`src/rtl/next_state_unit.sv`:
```
// next_state_unit: control-unit sequencer. Walks the fetch path, decodes the
// instruction class into a routine start state, steps through each routine,
// and watches memory wait states for a moc timeout.
module next_state_unit #(
    parameter int unsigned MOC_TIMEOUT = 15
) (
    input  logic        clk,
    input  logic        reset,
    input  logic [31:0] ir,
    input  logic        cond_true,
    input  logic        moc,
    output logic [6:0]  state,
    output logic        instr_done,
    output logic        und_trap,
    output logic        bus_err
);

    // State numbers are visible on the state output, so they stay fixed constants.
    localparam logic [6:0] S_RESET    = 7'd0;
    localparam logic [6:0] S_MAR      = 7'd1;
    localparam logic [6:0] S_PCINC    = 7'd2;
    localparam logic [6:0] S_FWAIT    = 7'd3;
    localparam logic [6:0] S_DECODE   = 7'd4;
    localparam logic [6:0] S_DP_IMM   = 7'd10;
    localparam logic [6:0] S_DP_REG   = 7'd11;
    localparam logic [6:0] S_B        = 7'd20;
    localparam logic [6:0] S_BL       = 7'd21;
    localparam logic [6:0] S_BL_LINK  = 7'd22;
    localparam logic [6:0] S_LDR_ADDR = 7'd30;
    localparam logic [6:0] S_LDR_MAR  = 7'd31;
    localparam logic [6:0] S_LDR_WAIT = 7'd32;
    localparam logic [6:0] S_LDR_WB   = 7'd33;
    localparam logic [6:0] S_STR_ADDR = 7'd40;
    localparam logic [6:0] S_STR_MAR  = 7'd41;
    localparam logic [6:0] S_STR_WAIT = 7'd42;
    localparam logic [6:0] S_BUS_ERR  = 7'd126;
    localparam logic [6:0] S_UNDEF    = 7'd127;

    localparam logic [5:0] TIMEOUT_CNT = 6'(MOC_TIMEOUT - 1);

    logic [6:0] state_q, state_d;
    logic [5:0] wait_cnt_q, wait_cnt_d;
    logic       instr_done_q, instr_done_d;
    logic       und_trap_q, und_trap_d;
    logic       bus_err_q, bus_err_d;

    logic [6:0] enc_state;
    logic       in_wait;
    logic       timeout;

    // Only the opcode-class bits take part in decoding.
    logic unused_ir;
    assign unused_ir = ^{ir[31:28], ir[23:21], ir[19:5], ir[3:0]};

    // Instruction-class encoder: routine start state for the decoded ir.
    always_comb begin
        enc_state = S_UNDEF;
        case (ir[27:25])
            3'b001: enc_state = S_DP_IMM;
            3'b000: enc_state = ir[4] ? S_UNDEF : S_DP_REG;
            3'b101: enc_state = ir[24] ? S_BL : S_B;
            3'b010: enc_state = ir[20] ? S_LDR_ADDR : S_STR_ADDR;
            default: enc_state = S_UNDEF;
        endcase
    end

    // Next-state, wait-counter and pulse computation.
    always_comb begin
        state_d      = S_RESET;
        instr_done_d = 1'b0;
        in_wait      = (state_q == S_FWAIT) || (state_q == S_LDR_WAIT) ||
                       (state_q == S_STR_WAIT);
        timeout      = (wait_cnt_q == TIMEOUT_CNT);

        case (state_q)
            S_RESET:  state_d = S_MAR;
            S_MAR:    state_d = S_PCINC;
            S_PCINC:  state_d = S_FWAIT;
            S_FWAIT: begin
                if (moc)          state_d = S_DECODE;
                else if (timeout) state_d = S_BUS_ERR;
                else              state_d = S_FWAIT;
            end
            S_DECODE: begin
                if (cond_true) begin
                    state_d = enc_state;
                end else begin
                    state_d      = S_MAR;
                    instr_done_d = 1'b1;
                end
            end
            S_DP_IMM, S_DP_REG, S_B, S_BL_LINK, S_LDR_WB, S_BUS_ERR, S_UNDEF: begin
                state_d      = S_MAR;
                instr_done_d = 1'b1;
            end
            S_BL:       state_d = S_BL_LINK;
            S_LDR_ADDR: state_d = S_LDR_MAR;
            S_LDR_MAR:  state_d = S_LDR_WAIT;
            S_LDR_WAIT: begin
                if (moc)          state_d = S_LDR_WB;
                else if (timeout) state_d = S_BUS_ERR;
                else              state_d = S_LDR_WAIT;
            end
            S_STR_ADDR: state_d = S_STR_MAR;
            S_STR_MAR:  state_d = S_STR_WAIT;
            S_STR_WAIT: begin
                if (moc) begin
                    state_d      = S_MAR;
                    instr_done_d = 1'b1;
                end else if (timeout) begin
                    state_d = S_BUS_ERR;
                end else begin
                    state_d = S_STR_WAIT;
                end
            end
            default: state_d = S_RESET;
        endcase

        // Wait states are only ever entered from non-wait states, so a zero
        // outside the wait states doubles as the clear-on-entry.
        wait_cnt_d = (in_wait && !moc && !timeout) ? wait_cnt_q + 6'd1 : '0;

        und_trap_d = (state_d == S_UNDEF);
        bus_err_d  = (state_d == S_BUS_ERR);
    end

    // State, wait counter and registered pulses with synchronous reset.
    always_ff @(posedge clk) begin
        if (reset) begin
            state_q      <= S_RESET;
            wait_cnt_q   <= '0;
            instr_done_q <= 1'b0;
            und_trap_q   <= 1'b0;
            bus_err_q    <= 1'b0;
        end else begin
            state_q      <= state_d;
            wait_cnt_q   <= wait_cnt_d;
            instr_done_q <= instr_done_d;
            und_trap_q   <= und_trap_d;
            bus_err_q    <= bus_err_d;
        end
    end

    assign state      = state_q;
    assign instr_done = instr_done_q;
    assign und_trap   = und_trap_q;
    assign bus_err    = bus_err_q;

endmodule

```
`config.mk`:
```
export PLATFORM = asap7
export DESIGN_NAME = next_state_unit
export DESIGN_NICKNAME = d
export VERILOG_FILES = /design/src/rtl/next_state_unit.sv
export SDC_FILE = /design/constraint.sdc
export NUM_CORES = 1
export LEC_CHECK = 0
export ABC_AREA = 1
export BUFFER_PORTS_ARGS = -buffer_cell BUFx4_ASAP7_75t_R
export CORE_MARGIN = 2
export CORE_UTILIZATION = 53
export CORNER = WC
export CTS_CLUSTER_DIAMETER = 10
export CTS_CLUSTER_SIZE = 16
export DETAILED_ROUTE_END_ITERATION = 7
export PLACE_DENSITY = 0.82
export SETUP_SLACK_MARGIN = 20.0
export SYNTH_ARGS = -nofsm -noshare
export SYNTH_HDL_FRONTEND = slang
export SYNTH_SLANG_ARGS = --single-unit
```
`constraint.sdc`:
```
# times in ps, capacitances in fF
create_clock -name clk -period 530 [get_ports clk]
set_clock_uncertainty 20 [all_clocks]
set_input_delay 79.5 -clock clk [delete_from_list [all_inputs] [get_ports clk]]
set_output_delay 79.5 -clock clk [all_outputs]
set_load 0.5 [all_outputs]
```
; ---- After elaboration in Yosys (flattened, before gate mapping)
; Cells that the tools add are included.
[word_totals]
input_bits = 36
regBits = 16
[classes]
reduce_logical = 11
n_addsub = 1
eq_ne = 24
n_mux = 15
bitwise = 1
[op_table]
columns = cell, n
row1 = $pmux 7 s12, 1
row2 = $mux 7, 8
row3 = $eq 7x5->1 const B, 5
row4 = $eq 7x6->1 const B, 5
row5 = $eq 7x7->1 const B, 4
row6 = $pmux 7 s4, 1
row7 = $eq 7x2->1 const B, 2
row8 = $eq 7x4->1 const B, 2
row9 = $reduce_or 8->1, 1
row10 = $eq 7x1->1 const B, 1
row11 = $eq 7x3->1 const B, 1
row12 = $logic_not 7->1, 1
row13 = $reduce_or 7->1, 1
row14 = $add 6x1->6 const B, 1
row15 = $eq 6x4->1 const B, 1
row16 = $mux 6, 1
row17 = $eq 3x1->1 const B, 1
row18 = $eq 3x2->1 const B, 1
row19 = $eq 3x3->1 const B, 1
row20 = $logic_not 3->1, 1
row21 = $mux 1, 3
row22 = $pmux 1 s3, 1
row23 = $logic_and 1x1->1, 2
row24 = $logic_not 1->1, 2
row25 = other kinds (3), 4

; ---- Logic depth before layout (Yosys ltp)
; Gate-level depths: netlist of the first run.
[depth]
word_depth = 7
ltp_mapped = 9

; ---- Worst setup path after synthesis of the first run
; OpenSTA, ideal clock, no wires.
[synth_timing]
path_kind = register to register
from = register state_q[2] (netlist: state[2])
to = register wait_cnt_q[5]
n_path_buf = 0
setup_ps = 28.2
required_ps = 481.8
arrival_ps = 338.3
setup_slack_ps = 143.5
stages_incl_launch_ff = 8
cell_sequence = DFFHQNx1 > INVx6 > NOR2x2 > NAND2x2 > AO21x2 > NAND2x2 > AND2x4 > OA21x2
[synth_via]
elab_chain_len = 7
word_cells_on_any_way = 9
cone_classes = eq/ne: 3 / bitwise: 1 / reduce/logical: 5
[synth_lines]
columns = item, line_no
row1 = "start, declared", 41  ; logic [6:0] state_q, state_d;
row2 = "start signal, assigned", 136  ; state_q <= state_d;
row3 = $eq 7x2->1 / $eq 7x6->1 (equally long branches), 71  ; in_wait = (state_q == S_FWAIT) || (state_q == S_LDR_WAIT) ||
row4 = $logic_or 1x1->1, 71
row5 = $logic_or 1x1->1 (*), 71
row6 = $logic_and 1x1->1 (*) (2 in a row), 121  ; wait_cnt_d = (in_wait && !moc && !timeout) ? wait_cnt_q + 6'd1 : '0;
row7 = $not 1->1 (no line) (*), n/a
row8 = $reduce_or 2->1 (no line) (*), n/a
row9 = "end signal, assigned", 137  ; wait_cnt_q <= wait_cnt_d;
row10 = "end, declared", 42  ; logic [5:0] wait_cnt_q, wait_cnt_d;
; Mark *: on every way between the ends. The rest lies on a longest branch, timed or not.
; A chain may end at the register's enable or synchronous reset.

; ---- Final worst setup path of the first run
[layout_timing]
from = register state_q[1] (netlist: state[1])
to = register wait_cnt_q[5]
; The elaborated chain is that of the path after synthesis.

==> metrics.txt, run 1 <==
part of the power in the clock network 0.257; 1st-iter DRT viols 18; total nets after synthesis 201; highest-count cells in the layout ignoring fill and taps NOR2x1, INVx1, NAND2x1, BUFx4, DFFHQNx1; status complete, no violations; Crit Path Category reg -> reg; Die Width 10.11 µm; maximum VDD drop 0.9458 mV; number of iterations in the first detailed-routing pass 4; area of the core region 35.93 µm²; Worst EP arrival 454 ps; number of slew-limit violations in the final report 0; non-filler cells, final 229; Clock Tree Root BUFx2; combinational cell fraction of total power 0.250; Synth top area share 0.2362; biggest area contributors in the synthesized netlist DFFHQNx1, NOR2x1, NAND2x1; number of hold buffers added after CTS 0; Hold Violations, Final 0; # resized after CTS 0; number of sinks handled by clock tree synthesis 16; final-layout fill cell count 208; nets 222; gate count after technology mapping 165; Power Internal 0.04345 mW; required time at the endpoint of the critical path 558 ps; Net Switching 0.01944 mW; Die Area 102.1 µm²; vias in the first global route 1306; maximum fanout along the worst path 7; worst min-delay path category in -> reg; num ports 46; Max Cap Viol 0; count of yosys warnings during synthesis 1; sequential fraction of design power 0.493; row count 22; Antenna Violating Nets Remaining 0; wire length of the first global-routing pass 591 µm; HPWL Detailed 302.6 µm; worst max-slew margin expressed relative to the limit 0.5078; maximum root-to-sink buffer count 2; Worst-Margin Slew 157.5 ps; P&R area growth vs syn 15.57%; global routing usage summed across all routing layers 0.04549; maximum number of pins on one net before global-route repair 11; RSZ-0062 raised after global routing false; via count of the routed design 1320; Remaining DRCs 0; drt total wl 344 µm; final setup TNS 0 ps; H-Tree Depth 1; Pwr Density 2768 mW/mm²; clock latency on the worst-skew pair 67 ps; fin crit share 0.8050; die extent in y 10.11 µm; Num CTS Buffers 3; most common library cell in the layout ignoring fill and taps NOR2x1; min cycle time layout 426.7 ps; maximum operating frequency 2344 MHz; most area-hungry cell type in the Yosys netlist DFFHQNx1; routed wire length per instance 1.502 µm; grt ovf 0; number of port buffers 19; fraction of final layout cells with drive strength greater than 1 0.3243; register area share after synthesis 0.2362; footprint of the multi-input gates 13.21 µm²; flip-flop and latch count after synthesis 16; CTS tree built; number of diodes 0; placed cell count 225; library cells used by synthesis 31; clock-pin slew reported for the worst setup and hold paths after clock tree synthesis 45 ps; final number of setup-violating endpoints 0; post-CTS setup repair buffer count 0; sw frac 0.3075; per-cell via count in the routed design 5.764; combined area of all synthesized cells 19.76 µm²; crit path capture type flop; Initial Utilization 0.5499; flip-flop and latch area 4.666 µm²; sort of element at the start of the critical path flop; average cell area after synthesis 0.1197 µm²; leakage power figure 306.8 nW; final estimated routing congestion in global placement 0.5380
-- worst paths after layout --
check	startpoint	to	slack (ps)	cells after the start
worst max-delay path	state[1]	wait_cnt_q[5]	103	6
worst min-delay path	reset	state[0]	26	2
worst max register to register	state[1]	wait_cnt_q[5]	103	6
worst min register to register	wait_cnt_q[0]	wait_cnt_q[0]	82	1
-- worst max-delay path: stages (launching register included) --
cell and delay, ps:
DFFHQNx1 150, NAND2x2 41, OR2x2 49, AO21x2 52
NAND2x2 29, AND2x4 34, OA21x2 31
-- state kept, by name, indices dropped and copies added, names as in the netlist --
register / count
instr_done: 1
state: 7
wait_cnt_q: 6
und_trap: 1
bus_err: 1
-- power groups by stage --
| stage | combinational (mW) | clock (mW) | sequential [mW] |
|---|---|---|---|
| after detailed placement | 0.0158 | 0 | 0.0324 |
| after global placement | 0.0156 | 0 | 0.0323 |
| after CTS | 0.0159 | 0.0164 | 0.0311 |
| final | 0.0158 | 0.0163 | 0.0311 |
| after global routing | 0.0166 | 0.0173 | 0.0312 |
| after floorplan | 0.0139 | 0 | 0.0312 |
-- kinds of logic after synthesis --
group / count (synthesis) / share of synthesized area
compound gates: 28 / 0.1624
xor+xnor: 2 / 0.01624
buf+inv: 30 / 0.09520
flops: 16 / 0.2362
simple gates: 89 / 0.4900
-- cell usage after synthesis --
cell type / n
OA21x2: 5
NAND2x2: 5
AND2x2: 7
AOI21x1: 11
OR4x1: 1
AND3x4: 1
AOI22x1: 3
AO21x1: 2
BUFx6f: 1
BUFx12f: 1
INVx3: 1
BUFx2: 1
NAND2x1: 19
OAI21x1: 6
NAND3x2: 1
INVx1: 20
OR3x1: 3
INVx6: 1
XOR2x2: 2
NAND3x1: 7
INVx2: 4
INVx5: 1
AND4x2: 1
NOR3x1: 6
DFFHQNx1: 16
NOR2x2: 4
AND2x4: 1
AO21x2: 1
NOR2x1: 24
AND3x1: 7
OR2x2: 2
-- layout make-up --
class,instances,area share
clock buffers,4,0.01469
well taps,44,0.05619
repair buffers,19,0.08493
inverters,27,0.06130
multi-input cells,119,0.5785
flip-flops and latches,16,0.2043
-- stage by stage --
stage	area [µm²]	setup slack [ps]	total power, mW	hold slack, ps	utilization
after floorplan	19.76	143.5	0.04501	75.53	-
after global placement	22.50	113.8	0.04787	79.18	0.6262
after detailed placement	22.50	110.6	0.04819	82.02	0.6262
after CTS	22.83	105.1	0.06342	26.37	0.6356
after global routing	22.83	90.12	0.06519	23.98	0.6356
final	22.83	103.3	0.06319	25.72	0.6356
-- per-layer routing --
| metal | wire, µm | part of all wire | global-route usage | vias up |
|---|---|---|---|---|
| M1 | - | - | - | 563 |
| M2 | 127 | 0.37 | 0.08657 | 690 |
| M3 | 175 | 0.51 | 0.09724 | 60 |
| M4 | 33 | 0.096 | 0.02053 | 7 |
| M5 | 7 | 0.020 | 0.01575 | 0 |
| M6 | 0 | 0 | 0 | 0 |
| M7 | 0 | 0 | 0 | - |
Note: power is estimated with default switching activity, not from simulation.
==> inputs of run 2 (changes only) <==
- CORE_UTILIZATION: 53 -> 48
- PLACE_DENSITY: 0.82 -> 0.78
- clock period: 530 -> 380 ps (I/O delays scaled with it)
==> run 2 against run 1 <==
  * Hold slack lost 1.1 ps
  * Fmax up 12%
  * Combinational power grew 97%
  * Cell count rose by 14%
  * Power grew 51%
  * Via count grew 14%
  * Worst setup slack got worse by 100 ps
  * Wire length up 12%
  * Register-to-register slack worse by 100 ps
==> metrics.txt, run 2 (synthesized netlist as in run 1, its figures left out) <==
status complete, no violations; 1st-iter DRT viols 14; hold path startpoint reset; number of diodes 0; Worst-Margin Slew 90.01 ps; crit-path cells NAND2x2 -> OR2x2 -> AO21x2 -> NAND2x2 -> AND2x4 -> OA21x2; H-Tree Depth 1; Max Cap Viol 0; P&R area growth vs syn 30.26%; fraction of final layout cells with drive strength greater than 1 0.4558; drt total wl 384 µm; row count 23; maximum VDD drop 1.800 mV; min cycle time layout 379.4 ps; required time at the endpoint of the critical path 407 ps; most common library cell in the layout ignoring fill and taps NOR2x1; Hold Violations, Final 0; final estimated routing congestion in global placement 0.5337; Num CTS Buffers 3; most used cell, CP NAND2x2; Die Area 108.5 µm²; RR Endpoint wait_cnt_q[1]; area of the core region 39.23 µm²; CP max stage delay 123 ps; Antenna Violating Nets Remaining 0; grt ovf 0; Die Width 10.42 µm; via count of the routed design 1509; number of sinks handled by clock tree synthesis 16; register-to-register setup slack 0.6 ps; per-cell via count in the routed design 5.782; FF-to-FF path depth 6; maximum operating frequency 2636 MHz; Largest register FFs 7; placed cell count 241; clock-pin slew reported for the worst setup and hold paths after clock tree synthesis 47 ps; Remaining DRCs 0; hold worst-path end state[3]; Crit Path Category reg -> reg; Worst EP arrival 407 ps; nets 252; beginning of the worst register-to-register path state[3]; CTS tree built; highest-count cells in the layout ignoring fill and taps NOR2x1, BUFx2, BUFx4, NAND2x1, INVx1; final number of setup-violating endpoints 0; routed wire length per instance 1.471 µm; RSZ-0062 raised after global routing true; number of port buffers 19; maximum number of pins on one net before global-route repair 11; maximum fanout along the worst path 5; Initial Utilization 0.5035; clock latency on the worst-skew pair 66 ps; family with the most delay on the worst path simple AND/OR/NAND/NOR gates; HPWL Detailed 322.4 µm; wire length of the first global-routing pass 646 µm; Clock Tree Root BUFx2; worst min-delay path category in -> reg; number of iterations in the first detailed-routing pass 2; num ports 46; non-filler cells, final 261; maximum root-to-sink buffer count 2; fin crit share 0.9984; sort of element at the start of the critical path flop; vias in the first global route 1429; Hold Path Depth 3; final setup TNS 0 ps; global routing usage summed across all routing layers 0.04427; highest-delay cell along the critical path DFFHQNx2; worst max-slew margin expressed relative to the limit 0.7187; number of slew-limit violations in the final report 0; Critical path buffers and inverters 0; Pwr Density 3711 mW/mm²; crit path capture type flop; die extent in y 10.42 µm; post-layout power 0.09550 mW; leakage power figure 371.0 nW
-- run 2: cell count changes in the layout (fill, tap and decap cells not counted), sizes merged --
cell	previous run	this run
BUF	23	53
-- run 2: worst max path at each step --
stage / start / end / slack [ps] / cells past startpoint
after floorplan: state[0] / wait_cnt_q[5] / 4 / 7
final: state[3] / wait_cnt_q[1] / 0.6 / 6
after global routing: state[3] / state[0] / -8 / 7
after CTS: state[2] / wait_cnt_q[1] / 3 / 6
after global placement: state[0] / state[1] / 1 / 8
after detailed placement: state[0] / wait_cnt_q[5] / -0.07 / 7
-- run 2: power breakdown --
part	internal, mW	switching (mW)
Clock	0.0101	0.0131
Combinational	0.0149	0.0159
Sequential	0.0405	0.000719
-- run 2: area by class of cell --
class	instances	area (µm²)
repair buffers	49	4.389
inverters	27	1.443
multi-input cells	119	13.52
fillers	197	13.50
clock buffers	4	0.3353
well taps	46	1.341
flip-flops and latches	16	4.709
-- run 2: timing repair --
action,4_1_cts,5_1_grt
resized for setup,4,4
hold buffers,0,1
setup buffers,10,5
endpoints found under the hold margin,0,1
pin swaps,9,10
endpoints found under the setup margin,16,16
-- run 2: layer usage --
layer	wire length (µm)	up-vias	track usage
M7	0	-	0
M5	10	0	0.01057
M4	26	13	0.01431
M6	0	0	0
M1	-	622	-
M3	206	64	0.09809
M2	140	810	0.08927
-- run 2: per-stage QoR --
step | utilization | setup slack [ps] | hold WS (ps) | instance area [µm²]
final | 0.6559 | 0.5990 | 24.59 | 25.73
after global routing | 0.6559 | -7.564 | 22.82 | 25.73
after CTS | 0.6395 | 2.804 | 1.191 | 25.09
after detailed placement | 0.6054 | -0.07191 | 82.86 | 23.75
after global placement | 0.6054 | 1.290 | 82.79 | 23.75
after floorplan | - | 3.524 | 70.15 | 19.84
-- run 2: worst register-to-register path, delay by kind of cell, from the launching register on --
kind / cells / stage delay [ps]
and+or+nand+nor: 4 / 138
DFF: 1 / 123
AOI/OAI and AO/OA: 2 / 80
